$ cat src/rtl/i2s_pkg.sv
// Shared constants, stereo sample type and helpers for the I2S transmitter.
package i2s_pkg;

    localparam int SLOTS_PER_CHAN = 32;
    localparam int MCLK_PER_LRCK  = 256;
    localparam int SCK_PER_LRCK   = 64;
    localparam int SLOT_W         = $clog2(SLOTS_PER_CHAN);
    localparam int WORD_W         = SLOTS_PER_CHAN;

    // One channel word holds every slot of a half-frame, slot 0 in the MSB.
    typedef struct packed {
        logic [WORD_W-1:0] left;
        logic [WORD_W-1:0] right;
    } stereo_t;

    function automatic int cnt_width(input int mclk_log2);
        return mclk_log2 + $clog2(MCLK_PER_LRCK);
    endfunction

    function automatic int sck_bit(input int mclk_log2);
        return mclk_log2 - 1 + $clog2(MCLK_PER_LRCK / SCK_PER_LRCK);
    endfunction

    // Place a sample so its MSB lands in slot 1; slot 0 and trailing slots stay 0.
    function automatic logic [WORD_W-1:0] slot_align(input logic [WORD_W-1:0] sample,
                                                     input int data_w);
        return sample << (WORD_W - 1 - data_w);
    endfunction

endpackage

$ cat src/rtl/i2s_tx_if.sv
// Sample-pair valid/ready stream feeding the I2S transmitter.
interface i2s_tx_if #(
    parameter int DATA_W = 24
);
    logic [DATA_W-1:0] s_left;
    logic [DATA_W-1:0] s_right;
    logic              s_valid;
    logic              s_ready;

    modport master (output s_left, output s_right, output s_valid, input s_ready);
    modport slave  (input s_left, input s_right, input s_valid, output s_ready);
endinterface

$ cat src/rtl/i2s_clkgen.sv
// Free-running frame counter; MCLK/SCK/LRCK are plain counter bits.
module i2s_clkgen
    import i2s_pkg::*;
#(
    parameter int MCLK_LOG2 = 3
) (
    input  logic              clk,
    input  logic              rst,
    output logic              mclk,
    output logic              sck,
    output logic              lrck,
    output logic              frame_start,
    output logic              sck_fall_next,
    output logic [SLOT_W-1:0] slot,
    output logic              chan
);

    localparam int CW      = cnt_width(MCLK_LOG2);
    localparam int SCK_BIT = sck_bit(MCLK_LOG2);

    logic [CW-1:0] cnt_reg;
    logic [CW-1:0] cnt_next;

    assign cnt_next = cnt_reg + CW'(1);

    always_ff @(posedge clk or negedge rst) begin
        if (!rst) begin
            cnt_reg <= '0;
        end else begin
            cnt_reg <= cnt_next;
        end
    end

    assign mclk          = cnt_reg[MCLK_LOG2-1];
    assign sck           = cnt_reg[SCK_BIT];
    assign lrck          = cnt_reg[CW-1];
    assign frame_start   = &cnt_reg;
    assign sck_fall_next = &cnt_reg[SCK_BIT:0];

    // Slot/channel refer to the counter value after the coming edge.
    assign slot = cnt_next[CW-2 -: SLOT_W];
    assign chan = cnt_next[CW-1];

endmodule

$ cat src/rtl/i2s_tx.sv
// Stereo I2S transmitter: one-deep holding register, per-frame sample latch, SDOUT mux.
module i2s_tx
    import i2s_pkg::*;
#(
    parameter int DATA_W    = 24,
    parameter int MCLK_LOG2 = 3
) (
    input  logic     clk,
    input  logic     rst,
    i2s_tx_if.slave  sbus,
    output logic     mclk,
    output logic     lrck,
    output logic     sck,
    output logic     sdout,
    output logic     underrun
);

    logic              frame_start;
    logic              sck_fall_next;
    logic [SLOT_W-1:0] slot;
    logic              chan;

    stereo_t           hold_reg;
    stereo_t           frame_reg;
    logic              hold_full_reg;
    logic              sdout_reg;
    logic              underrun_reg;
    logic              accept;
    logic [WORD_W-1:0] word;
    logic [SLOT_W-1:0] bit_sel;

    i2s_clkgen #(
        .MCLK_LOG2 (MCLK_LOG2)
    ) u_clkgen (
        .clk           (clk),
        .rst           (rst),
        .mclk          (mclk),
        .sck           (sck),
        .lrck          (lrck),
        .frame_start   (frame_start),
        .sck_fall_next (sck_fall_next),
        .slot          (slot),
        .chan          (chan)
    );

    assign sbus.s_ready = rst & ~hold_full_reg;
    assign accept       = sbus.s_valid & sbus.s_ready;

    assign word    = chan ? frame_reg.right : frame_reg.left;
    assign bit_sel = SLOT_W'(WORD_W - 1) - slot;

    always_ff @(posedge clk or negedge rst) begin
        if (!rst) begin
            hold_reg      <= '0;
            frame_reg     <= '0;
            hold_full_reg <= 1'b0;
            sdout_reg     <= 1'b0;
            underrun_reg  <= 1'b0;
        end else begin
            underrun_reg <= frame_start & ~hold_full_reg;
            // An accept on the wrap edge lands in the holding register for the next frame.
            if (frame_start) begin
                frame_reg     <= hold_full_reg ? hold_reg : '0;
                hold_full_reg <= accept;
            end else if (accept) begin
                hold_full_reg <= 1'b1;
            end
            if (accept) begin
                hold_reg <= '{left:  slot_align(WORD_W'(sbus.s_left), DATA_W),
                              right: slot_align(WORD_W'(sbus.s_right), DATA_W)};
            end
            if (sck_fall_next) begin
                sdout_reg <= word[bit_sel];
            end
        end
    end

    assign sdout    = sdout_reg;
    assign underrun = underrun_reg;

endmodule

$ cat src/flat_wrapper.sv
// flat-port wrapper written by rule: the top's interface ports become plain ports
module i2s_tx_flat import i2s_pkg::*;
#(
    parameter int DATA_W    = 24,
    parameter int MCLK_LOG2 = 3
)
  (clk, rst, mclk, lrck, sck, sdout, underrun, sbus_s_left, sbus_s_right, sbus_s_valid, sbus_s_ready);
  i2s_tx_if #(.DATA_W(DATA_W)) sbus_i ();
  input  logic clk;
  input  logic rst;
  output logic mclk;
  output logic lrck;
  output logic sck;
  output logic sdout;
  output logic underrun;
  input wire logic [$bits(sbus_i.s_left)-1:0] sbus_s_left;
  input wire logic [$bits(sbus_i.s_right)-1:0] sbus_s_right;
  input wire logic [$bits(sbus_i.s_valid)-1:0] sbus_s_valid;
  output wire logic [$bits(sbus_i.s_ready)-1:0] sbus_s_ready;
  assign sbus_i.s_left = sbus_s_left;
  assign sbus_i.s_right = sbus_s_right;
  assign sbus_i.s_valid = sbus_s_valid;
  assign sbus_s_ready = sbus_i.s_ready;
  i2s_tx #(.DATA_W(DATA_W), .MCLK_LOG2(MCLK_LOG2)) u_core (.clk(clk), .rst(rst), .sbus(sbus_i), .mclk(mclk), .lrck(lrck), .sck(sck), .sdout(sdout), .underrun(underrun));
endmodule
$ cat config.mk
export PLATFORM = ihp-sg13g2
export DESIGN_NAME = i2s_tx_flat
export DESIGN_NICKNAME = d
export VERILOG_FILES = /design/src/rtl/i2s_pkg.sv /design/src/rtl/i2s_tx_if.sv /design/src/rtl/i2s_clkgen.sv /design/src/rtl/i2s_tx.sv /design/src/flat_wrapper.sv
export SDC_FILE = /design/constraint.sdc
export NUM_CORES = 1
export LEC_CHECK = 0
export ABC_AREA = 1
export BUFFER_PORTS_ARGS = -buffer_cell sg13g2_buf_4
export CELL_PAD_IN_SITES_DETAIL_PLACEMENT = 0
export CELL_PAD_IN_SITES_GLOBAL_PLACEMENT = 2
export CORE_ASPECT_RATIO = 0.5
export CORE_MARGIN = 20
export CORE_UTILIZATION = 35
export CTS_BUF_LIST = sg13g2_buf_16
export DETAILED_ROUTE_END_ITERATION = 16
export GPL_ROUTABILITY_DRIVEN = 0
export PLACE_DENSITY = 0.74
export SETUP_SLACK_MARGIN = 0.4
export SLEW_MARGIN = 15
export SYNTH_ARGS = -nofsm -noshare
export SYNTH_HDL_FRONTEND = slang
export SYNTH_HIERARCHICAL = 1
export SYNTH_SLANG_ARGS = --single-unit
$ cat constraint.sdc
create_clock -name clk -period 2.85 [get_ports clk]
set_input_delay 0.57 -clock clk [delete_from_list [all_inputs] [get_ports clk]]
set_output_delay 0.57 -clock clk [all_outputs]
set_load 0.005 [all_outputs]
**Word level (Yosys, flattened, before mapping)**

Index checks and enable logic that the tools add are counted.

- $add $sub $neg: 2
- Order comparisons: 1
- Muxes and demuxes: 6
- Bitwise gates (word level): 4
- Reductions and logical operators: 3

Operators by type and width:

| cell | number |
|---|---|
| $mux 63 | 1 |
| $mux 32 | 1 |
| $add 11x1->11 const B | 1 |
| $reduce_and 11->1 | 1 |
| $lt 5x6->1 const B | 1 |
| $bmux 1 s5 | 1 |
| $reduce_and 5->1 | 1 |
| $sub 5x5->5 const A | 1 |
| $and 1x1->1 | 3 |
| $mux 1 | 3 |
| $reduce_bool 2->1 | 1 |
| $not 1->1 | 1 |

- Flip-flop bits (word level): 126
- Input bits: 51
- Word-level logic and storage cells: 24

**Logic depth before layout (Yosys ltp)**

Gate-level depths: netlist (run 1).

- Depth in word-level cells: 5
- Depth in mapped cells: 19
- Depth with buffers taken out: 18

**Hierarchy**

The synthesis (run 1) kept the hierarchy.

By module, submodules not included:

| module | times used | cells an instance | area an instance (µm²) | sequential area each (µm²) |
|---|---|---|---|---|
| i2s_tx | 1 | 487 | 8222.9 | 4849.9 |
| i2s_clkgen | 1 | 45 | 860.0 | 538.9 |

**Least setup slack after synthesis (run 1)**

OpenSTA, ideal clock, no wires.

- Kind: register to register
- Start: register u_core.u_clkgen.cnt_reg[0]
- End: register u_core.sdout_reg, in the netlist u_core/sdout
- Data arrival time: 1607 ps
- Slack: 1126 ps
- Cell stages (with the launch flop): 19
- Period minus slack after synthesis: 1724 ps
- Path through: dfrbpq_1 -> nand2_2 -> nor3_2 -> nand4_1 -> nor2_2 -> nand3_1 -> nand2_1 -> nand2_1 -> buf_8 -> nand2_1 -> nand3_1 -> nand2_1 -> nand2_1 -> nor2b_1 -> nand2_1 -> nand2_1 -> nand2_1 -> nand3_1 -> nand2_1

- Cells in the longest elaborated chain, start to end: 4
- Elaborated cells on any way between the ends: 6

Ends and longest elaborated chain:

| element | line | text |
|---|---|---|
| from (decl) | i2s_clkgen.sv:21 | `logic [CW-1:0] cnt_reg;` |
| from (signal assigned) | i2s_clkgen.sv:30 | `cnt_reg <= cnt_next;` |
| $add 11x1->11 | i2s_clkgen.sv:24 | `assign cnt_next = cnt_reg + CW'(1);` |
| via u_core.chan | i2s_tx.sv:21 | `logic chan;` |
| $mux 32 | i2s_tx.sv:49 | `assign word = chan ? frame_reg.right : frame_reg.left;` |
| $bmux 1 s5 | i2s_tx.sv:73 | `sdout_reg <= word[bit_sel];` |
| $mux 1 (implied by the code) | i2s_tx.sv:73 |  |
| to (signal assigned) | i2s_tx.sv:73 |  |
| to (decl) | i2s_tx.sv:26 | `logic sdout_reg;` |

The timed path passes the listed nets, and every way through them passes these cells. The select of a mux whose other input is x is not followed.
A chain may end at the register's enable or synchronous reset.

**Worst setup path after layout (run 1)**

Same ends and word-level chain as after synthesis.

==> impl_metrics.ini, run 1 <==
[outcome]
run_status = complete, but fails checks
violations = max-fanout violations

[timing]
finalCritPeriodShare_pct = 74.18
slew_headroom_pct = 85.55
hold_slack_ps = 280.0
drv_fanout = 1
finalHoldViolCount = 0
min_period_ps = 2114
rsz0062_at_grt = no
max_slew.worst_pin.slew_ps = 362.3
fmax_mhz = 473.0
setup_viol = 0
finalSetupTns_ps = 0
skew_ps = 4.922
drv_slew = 0

[synth]
synth_top_area_cell = dfrbpq_1
syn_inst = 532
syn_area_um2 = 9083
yosysMostFrequentCell = dfrbpq_1
synthFlopType = dfrbpq_1
ys_ff_latch = 110
ys_types = 28
synth_common_cells = dfrbpq_1, nand2_1, inv_1
ys.warnings.count = 5
synth_fp_nets = 583
avgSynthCellArea_um2 = 17.07
yosys-top-cells-area = dfrbpq_1, nand2_1, o21ai_1, a21oi_1, nor2_1
synth_top_cell_area_share_pct = 59.33
yosysSeqAreaShare_pct = 59.33

[route]
drt_iter0_drc = 135
vias = 3423
drc = 0
post_drt_wl_per_cell_um = 24.13
dr.pass1.iters = 4
viasPerCell = 5.459
wl_mm = 15.13
antenna_left = 0

[floorplan]
die_w_um = 267.8
tap_cells = 0
start_util_pct = 36.42
core.rowCount = 29
ios = 57
dieArea_um2 = 41220
coreArea_um2 = 24940
die_y_um = 153.9

[global_route]
first_global_vias = 3901
grt_max_degree = 17
antenna_found_initial = 0
grt_pass1_wl_mm = 24.60
overflow = 0
grt_use_total_pct = 5.088

[clocking]
cts_root_buf = buf_16
cts_setup_buffers = 0
cts_buffers = 17
htreeDepth = 4
cts.sinks = 110
cts_resized = 0
clock_latency_ps = 220
ctsHoldBuffers = 0
clock_path_buffers = 2
tritoncts = built
clk_pin_slew_ps = 30

[layout]
fin_area_um2 = 10630
syn2layout_area_growth_pct = 17.02
fillCellCount = 1538
final_nets = 678
drive_gt1_share_pct = 14.67
antenna_cells = 0

[critical_path]
cp-end-kind = register
crit_fanout = 8
crit_arrival_ps = 2210
worstSetupPathType = reg2reg
start_kind = register
cp_data_required_time_ps = 2950

[pwr]
power_mw = 3.416
p_per_area_nw_per_um2 = 321.4
ir_drop_uv = 5333
p_leak_nw = 954.7

[hold_path]
hp-class = reg2reg

[placement]
dp_hpwl_mm = 11.99
place_area_um2 = 9832
io_buffers = 56

[flow_run]
cap_violations = 0
## power breakdown
group | switching [mW] | total (mW) | internal, mW
combinational | 0.0358 | 0.0790 | 0.0431
sequential | 0.00435 | 2.06 | 2.05
clock | 0.418 | 1.28 | 0.862
## through the flow
stage,cells,util [%],setup WS [ps]
after detailed placement,607,39.42,635.8
after CTS,626,42.56,615.7
after global routing,627,42.62,470.6
final,627,42.62,735.9
after global placement,607,39.42,732.2
after floorplan,532,-,1126
## final timing paths
check	cells after the start	slack, ps	end	start
setup / recovery	18	740	u_core/sdout	u_core/u_clkgen/cnt_reg[0]
hold / removal	1	280	u_core/u_clkgen/cnt_reg[0]	u_core/u_clkgen/cnt_reg[0]
setup reg to reg	18	740	u_core/sdout	u_core/u_clkgen/cnt_reg[0]
hold reg to reg	1	280	u_core/u_clkgen/cnt_reg[0]	u_core/u_clkgen/cnt_reg[0]
max in group asynchronous	5	1340	u_core/frame_reg[42]	rst
min in group asynchronous	1	560	u_core/u_clkgen/cnt_reg[1]	rst
## worst max-delay path: stages, from the launching register on
cell and delay [ps]:
dfrbpq_1 210, nand2_2 90, nor3_2 140, nand4_1 150
buf_4 120, nor3_2 110, nand3_1 90, nand2_1 140
buf_1 200, buf_1 210, nor2_1 70, nand3b_1 110
a21oi_1 90, nor2_1 40, nand2_1 40, nand2_1 50
nand2_1 40, nand3_1 70, nand2_1 40
## kinds of logic after synthesis
logic type | synth area share [%]
mux | 1.998
compound gates | 9.848
flops | 59.33
xor+xnor | 0.9588
simple gates | 18.58
buf+inv | 9.289
## layer usage
layer	vias up	wire [um]	part of all wire (%)	GRT usage, %
Metal1	1959	-	-	-
Metal2	1458	8066	53	11.85
Metal3	6	7023	46	8.833
Metal4	0	40	0.26	0
Metal5	-	0	0	0
## layout by cell type, fill, tap and decap left out, drive strengths merged
cell | Yosys | routed
nor2b | 4 | 4
inv | 70 | 72
nor3 | 3 | 3
nand3b | 3 | 3
nand2b | 19 | 19
nand2 | 80 | 80
xor2 | 4 | 4
o21ai | 50 | 50
buf | 33 | 126
and2 | 1 | 1
dfrbpq | 110 | 110
mux2 | 10 | 10
xnor2 | 2 | 2
nand4 | 1 | 1
nand3 | 36 | 36
nor2 | 58 | 58
a21oi | 48 | 48
## final cells by class
type | instances | area (um^2) | area share [%]
sequential | 110 | 5389 | 50.70
multi-input combinational | 319 | 2850 | 26.82
timing repair buffer | 109 | 1208 | 11.37
clock buffer | 17 | 771.1 | 7.255
inverter | 70 | 399.2 | 3.756
clock inverter | 2 | 10.89 | 0.1024
No activity file was read; power rests on OpenSTA's default activity.
==> run 2, diff against run 1 <==
--- a/config.mk
+++ b/config.mk
@@ -15,7 +15,7 @@
 export CTS_BUF_LIST = sg13g2_buf_16
 export DETAILED_ROUTE_END_ITERATION = 16
 export GPL_ROUTABILITY_DRIVEN = 0
-export PLACE_DENSITY = 0.74
+export PLACE_DENSITY = 0.77
 export SETUP_SLACK_MARGIN = 0.4
 export SLEW_MARGIN = 15
 export SYNTH_ARGS = -nofsm -noshare
==> constraint.sdc (replaced) <==
create_clock -name clk -period 1.9 [get_ports clk]
set_input_delay 0.38 -clock clk [delete_from_list [all_inputs] [get_ports clk]]
set_output_delay 0.38 -clock clk [all_outputs]
set_load 0.005 [all_outputs]
==> run 2 against run 1 <==
Compared with the run above:
- the run still ends with max-fanout violations unresolved
- total power rose by 50%
- sequential power rose by 50%
- combinational power rose by 49%
- flip-flop and latch count did not move
- first-iteration DRC count fell by 18%
- design area rose by 10%
- fmax rose by 12%
- clock skew fell by 1.8 ps
- cell count rose by 11%
- non-clock buffer count rose by 69
- clock-buffer cell count did not move
- core utilization rose by 4.3 points
- critical endpoint is now u_core/u_clkgen/cnt_reg[3]
- largest power group unchanged
==> impl_metrics.ini, run 2 (synthesis results as in run 1) <==
[outcome]
run_status = complete, but fails checks
violations = max-fanout violations

[route]
drt_iter0_drc = 111
dr.pass1.iters = 4
post_drt_wl_per_cell_um = 23.30
antenna_left = 0
vias = 3680
drc = 0
wl_mm = 16.22
viasPerCell = 5.287

[floorplan]
die_w_um = 267.8
core.rowCount = 29
tap_cells = 0
coreArea_um2 = 24940
die_y_um = 153.9
dieArea_um2 = 41220
ios = 57
start_util_pct = 36.42

[critical_path]
crit_path_cell_trace = nand2_2 -> buf_2 -> buf_1 -> buf_1 -> buf_1 -> buf_1 -> buf_1 -> buf_1 -> buf_1 -> buf_1 -> buf_1 -> buf_2 -> buf_1 -> buf_1 -> buf_1 -> buf_1 -> buf_2 -> buf_2 -> buf_1 -> buf_1 -> buf_2 -> o21ai_1 -> nor2b_1
slowest_stage = dfrbpq_2
crit_fanout = 2
cp_data_required_time_ps = 1990
crit_arrival_ps = 1990
crit_top_cell = buf_1
start_kind = register
cp-end-kind = register
worst_path_dominant_cell_family = buffers and inverters
critPathBufInv = 20
worstSetupPathType = reg2reg
slowest_delay_ps = 190

[clocking]
htreeDepth = 4
ctsHoldBuffers = 0
clock_path_buffers = 2
cts_root_buf = buf_16
clk_pin_slew_ps = 20
clock_latency_ps = 210
tritoncts = built
cts.sinks = 110
cts_buffers = 17

[global_route]
first_global_vias = 4130
use_metal2_pct = 12.72
use_metal4_pct = 0
grt_max_degree = 17
grt_use_total_pct = 5.329
use_metal3_pct = 9.013
busiest_layer = Metal2
antenna_found_initial = 0
overflow = 0
grt_pass1_wl_mm = 25.94

[layout]
syn2layout_area_growth_pct = 28.89
final_nets = 747
antenna_cells = 0
final_cell_mix = dfrbpq_1, buf_1, nand2_1
drive_gt1_share_pct = 22.41
final_common_cell = dfrbpq_1

[timing]
rsz0062_at_grt = yes
finalHoldViolCount = 0
setup_viol = 0
drv_slew = 0
min_period_ps = 1893
drv_fanout = 1
max_slew.worst_pin.slew_ps = 345.7
finalCritPeriodShare_pct = 99.66
finalSetupTns_ps = 0
slew_headroom_pct = 86.21
skew_ps = 3.171
final.setup.worst_slack_ps = 6.509
fmax_mhz = 528.1

[placement]
dp_hpwl_mm = 12.34
pre_cts_ws_ps = 7.943
io_buffers = 56

[pwr]
p_per_area_nw_per_um2 = 437.7
p_int_mw = 4.437
ir_drop_uv = 14900
switching_share_pct = 13.39
power_mw = 5.124
p_leak_nw = 905.4
combPwrFrac_pct = 2.3
switching_power_mw = 0.6863
pwr-share-seq_pct = 60.2
clockPowerShare_pct = 37.5

[flow_run]
cap_violations = 0

[hold_path]
hp-class = reg2reg
[run 2: cell types whose count changed in the layout (fill, tap and decap cells not counted), sizes merged]
cell / previous run / this run
buf: 126 / 195
[run 2: layer usage]
| layer | vias up | part of all wire [%] | wire (um) |
|---|---|---|---|
| Metal1 | 2106 | - | - |
| Metal2 | 1552 | 55 | 8936 |
| Metal3 | 22 | 44 | 7190 |
| Metal4 | 0 | 0.54 | 88 |
| Metal5 | - | 0 | 0 |
[run 2: final timing paths]
check | from | end | slack (ps) | depth (start not counted)
min in group asynchronous | rst | u_core/u_clkgen/cnt_reg[2] | 370 | 1
hold reg to reg | u_core/frame_reg[50] | u_core/frame_reg[50] | 290 | 2
max in group asynchronous | rst | u_core/frame_reg[62] | 770 | 4
hold / removal | u_core/frame_reg[50] | u_core/frame_reg[50] | 290 | 2
setup reg to reg | u_core/u_clkgen/cnt_reg[1] | u_core/u_clkgen/cnt_reg[3] | 7 | 23
setup / recovery | u_core/u_clkgen/cnt_reg[1] | u_core/u_clkgen/cnt_reg[3] | 7 | 23
[run 2: tightest hold or removal path, cell delays in order (launching register included)]
cell and delay, ps:
dfrbpq_1 170, nand2_1 40, o21ai_1 40
[run 2: cell type report]
type | instances | area [um^2]
clock inverter | 2 | 10.89
timing repair buffer | 178 | 2206
inverter | 70 | 402.8
clock buffer | 17 | 771.1
sequential | 110 | 5392
fill | 1494 | 13230
multi-input combinational | 319 | 2923
[run 2: metrics by stage]
step	area, um^2	util (%)	hold WS, ps	cells
6_report	11710	46.94	289.2	696
5_1_grt	11710	46.94	299.5	696
4_1_cts	11250	45.10	277.7	683
3_5_place_dp	10030	40.23	271.9	628
3_3_place_gp	10030	40.23	270.0	628
2_1_floorplan	9088	-	258.0	532
[run 2: repair_timing]
item	4_1_cts	5_1_grt
setup endpoints to repair	43	54
gates resized for setup	32	53
setup buffers	36	13
pin swaps	24	22
[run 2: power groups by stage]
stage / combinational (mW) / clock, mW / sequential, mW
after global placement: 0.118 / 0 / 3.11
final: 0.118 / 1.92 / 3.09
after detailed placement: 0.121 / 0 / 3.11
after floorplan: 0.0210 / 0 / 3.11
after global routing: 0.131 / 2.03 / 3.09
after CTS: 0.121 / 1.96 / 3.08
==> run 3, diff against run 2 <==
--- a/config.mk
+++ b/config.mk
@@ -9,7 +9,6 @@
 export BUFFER_PORTS_ARGS = -buffer_cell sg13g2_buf_4
 export CELL_PAD_IN_SITES_DETAIL_PLACEMENT = 0
 export CELL_PAD_IN_SITES_GLOBAL_PLACEMENT = 2
-export CORE_ASPECT_RATIO = 0.5
 export CORE_MARGIN = 20
 export CORE_UTILIZATION = 35
 export CTS_BUF_LIST = sg13g2_buf_16
==> run 3 against run 2 <==
Compared with the run above:
- the flow still finishes with violations (max-fanout violations)
- clock skew increased by 6.2 ps
- flip-flop and latch count unchanged
- hold slack got worse by 1.7 ps
- clock power hardly changed
- fmax up 11%
- total power grew 0.11%
- clock-buffer cell count unchanged
- critical path depth shrank 5
- wire length fell by 2.5%
- sequential share of layout area is 0.84 points higher
- critical path type unchanged
- critical endpoint is now u_core/sdout
- highest routed layer unchanged
==> impl_metrics.ini, run 3 (synthesis results as in run 1) <==
[outcome]
run_status = complete, but fails checks
violations = max-fanout violations

[global_route]
antenna_found_initial = 0
grt_pass1_wl_mm = 25.20
grt_use_total_pct = 5.426
overflow = 0
first_global_vias = 3998
grt_max_degree = 17

[route]
vias = 3654
dr_wl_metal3_mm = 7.248
wl_mm = 15.82
antenna_left = 0
viasPerCell = 5.470
dr.pass1.iters = 4
post_drt_wl_per_cell_um = 23.68
dr_wl_metal4_um = 151
drt_iter0_drc = 113
wl_metal2_mm = 8.416
drc = 0

[layout]
drive_gt1_share_pct = 21.86
fillCellCount = 1459
final_nets = 719
antenna_cells = 0
final_common_cell = dfrbpq_1
multi_input_comb_area_um2 = 2892
regArea_um2 = 5394
syn2layout_area_growth_pct = 26.61
final_cell_mix = dfrbpq_1, nand2_1, inv_1

[critical_path]
r2r-start = u_core/u_clkgen/cnt_reg[1]
r2r_end = u_core/sdout
crit_top_cell = nand3_1
worstSetupPathType = reg2reg
r2r_slack_ps = 190
crit_path_cell_trace = nand2_2 -> nor3_2 -> nand4_1 -> buf_2 -> nor2_2 -> nand3_1 -> nand2_1 -> nand2_2 -> inv_4 -> buf_2 -> nand3_1 -> nand3_1 -> nand3_1 -> nand2_1 -> nand2_2 -> nand2_2 -> nand3_1 -> nand2_1
slowest_stage = dfrbpq_2
crit_arrival_ps = 1820
slowest_delay_ps = 190
rr_worst_depth = 18
cp_data_required_time_ps = 2010
crit_fanout = 5
worst_path_dominant_cell_family = simple AND/OR/NAND/NOR gates
start_kind = register
critPathBufInv = 3
cp-end-kind = register

[floorplan]
ios = 57
coreArea_um2 = 24920
core.rowCount = 41
die_y_um = 201.1
tap_cells = 0
dieArea_um2 = 40440
die_w_um = 201.1
start_util_pct = 36.45

[timing]
min_period_ps = 1714
max_slew.worst_pin.slew_ps = 310.7
setup_viol = 0
finalCritPeriodShare_pct = 90.19
drv_fanout = 1
drv_slew = 0
slew_headroom_pct = 87.61
fmax_mhz = 583.6
skew_ps = 9.413
finalSetupTns_ps = 0
finalHoldViolCount = 0
rsz0062_at_grt = yes

[pwr]
p_per_area_nw_per_um2 = 446.1
pwr-share-seq_pct = 60.1
power_mw = 5.130
switching_share_pct = 13.49
p_int_mw = 4.437
p_leak_nw = 924.9
clockPowerShare_pct = 37.5
switching_power_mw = 0.6920
combPwrFrac_pct = 2.3
ir_drop_uv = 14560

[clocking]
tritoncts = built
clk_pin_slew_ps = 30
cts.sinks = 110
cts_root_buf = buf_16
cts_buffers = 17
ctsHoldBuffers = 0
clock_latency_ps = 220
htreeDepth = 4
clock_path_buffers = 2

[hold_path]
hp-class = reg2reg
hp-start = u_core/frame_reg[10]
min_delay_worst_endpoint = u_core/frame_reg[10]
whs_path_depth = 2

[flow_run]
cap_violations = 0

[placement]
io_buffers = 56
dp_hpwl_mm = 12.13
## run 3: changes by cell type in the layout (fill, tap and decap cells not counted), moves of 2 or more
cell     delta
buf_16      +2
nor2_2      -2
a21oi_1     +3
a21oi_2     -3
buf_1      -23
buf_2       -4
buf_8       -3
nor2_1      +2
## run 3: cell type report
class | instances | area share [%]
Inverter | 70 | 3.550
Timing Repair Buffer | 150 | 17.59
Clock inverter | 2 | 0.09467
Multi-Input combinational cell | 319 | 25.15
Clock buffer | 17 | 6.706
Sequential cell | 110 | 46.91
## run 3: worst register-to-register path: stages (launching register included)
cell and delay (ps):
dfrbpq_2 190, nand2_2 60, nor3_2 80, nand4_1 100, buf_2 110, nor2_2 70, nand3_1 120, nand2_1 70
nand2_2 130, inv_4 70, buf_2 90, nand3_1 90, nand3_1 50, nand3_1 100, nand2_1 80, nand2_2 60
nand2_2 30, nand3_1 60, nand2_1 30
## run 3: how the worst max path moves through the flow
stage	startpoint	endpoint	slack, ps	cells after the start
after floorplan	u_core/u_clkgen/cnt_reg[0]	u_core/sdout	230	18
after global placement	u_core/u_clkgen/cnt_reg[0]	u_core/sdout	60	18
after detailed placement	u_core/u_clkgen/cnt_reg[0]	u_core/sdout	20	19
after CTS	u_core/u_clkgen/cnt_reg[0]	u_core/sdout	190	19
after global routing	u_core/u_clkgen/cnt_reg[1]	u_core/sdout	30	20
final	u_core/u_clkgen/cnt_reg[1]	u_core/sdout	190	18
## run 3: power by group through the flow
stage               Combinational (mW)  Clock [mW]  Sequential (mW)
floorplan                       0.0210           0             3.11
global placement                 0.119           0             3.11
global route                     0.131        2.05             3.09
CTS                              0.122        1.96             3.08
finish                           0.118        1.93             3.09
detailed placement               0.122           0             3.11
## run 3: timing repair
item | 4_1_cts | 5_1_grt
endpoints found under the setup margin | 49 | 49
setup buffers | 15 | 13
gates resized for setup | 41 | 41
pin swaps | 14 | 20
## run 3: metal layers
metal	part of all wire, %	global-route usage (%)	up-vias
Metal5	0	0	-
Metal4	0.95	0	0
Metal3	46	9.213	21
Metal2	53	12.86	1585
Metal1	-	-	2048
## run 3: per-stage QoR
step	setup WS, ps	std cells	util, %	instance area [um^2]	hold WS (ps)
after floorplan	234.4	532	-	9088	258.0
final	186.4	668	46.14	11500	287.5
after detailed placement	17.19	621	40.01	9970	280.1
after CTS	193.4	655	44.23	11020	282.7
after global routing	31.18	668	46.14	11500	306.0
after global placement	62.55	621	40.01	9970	269.2
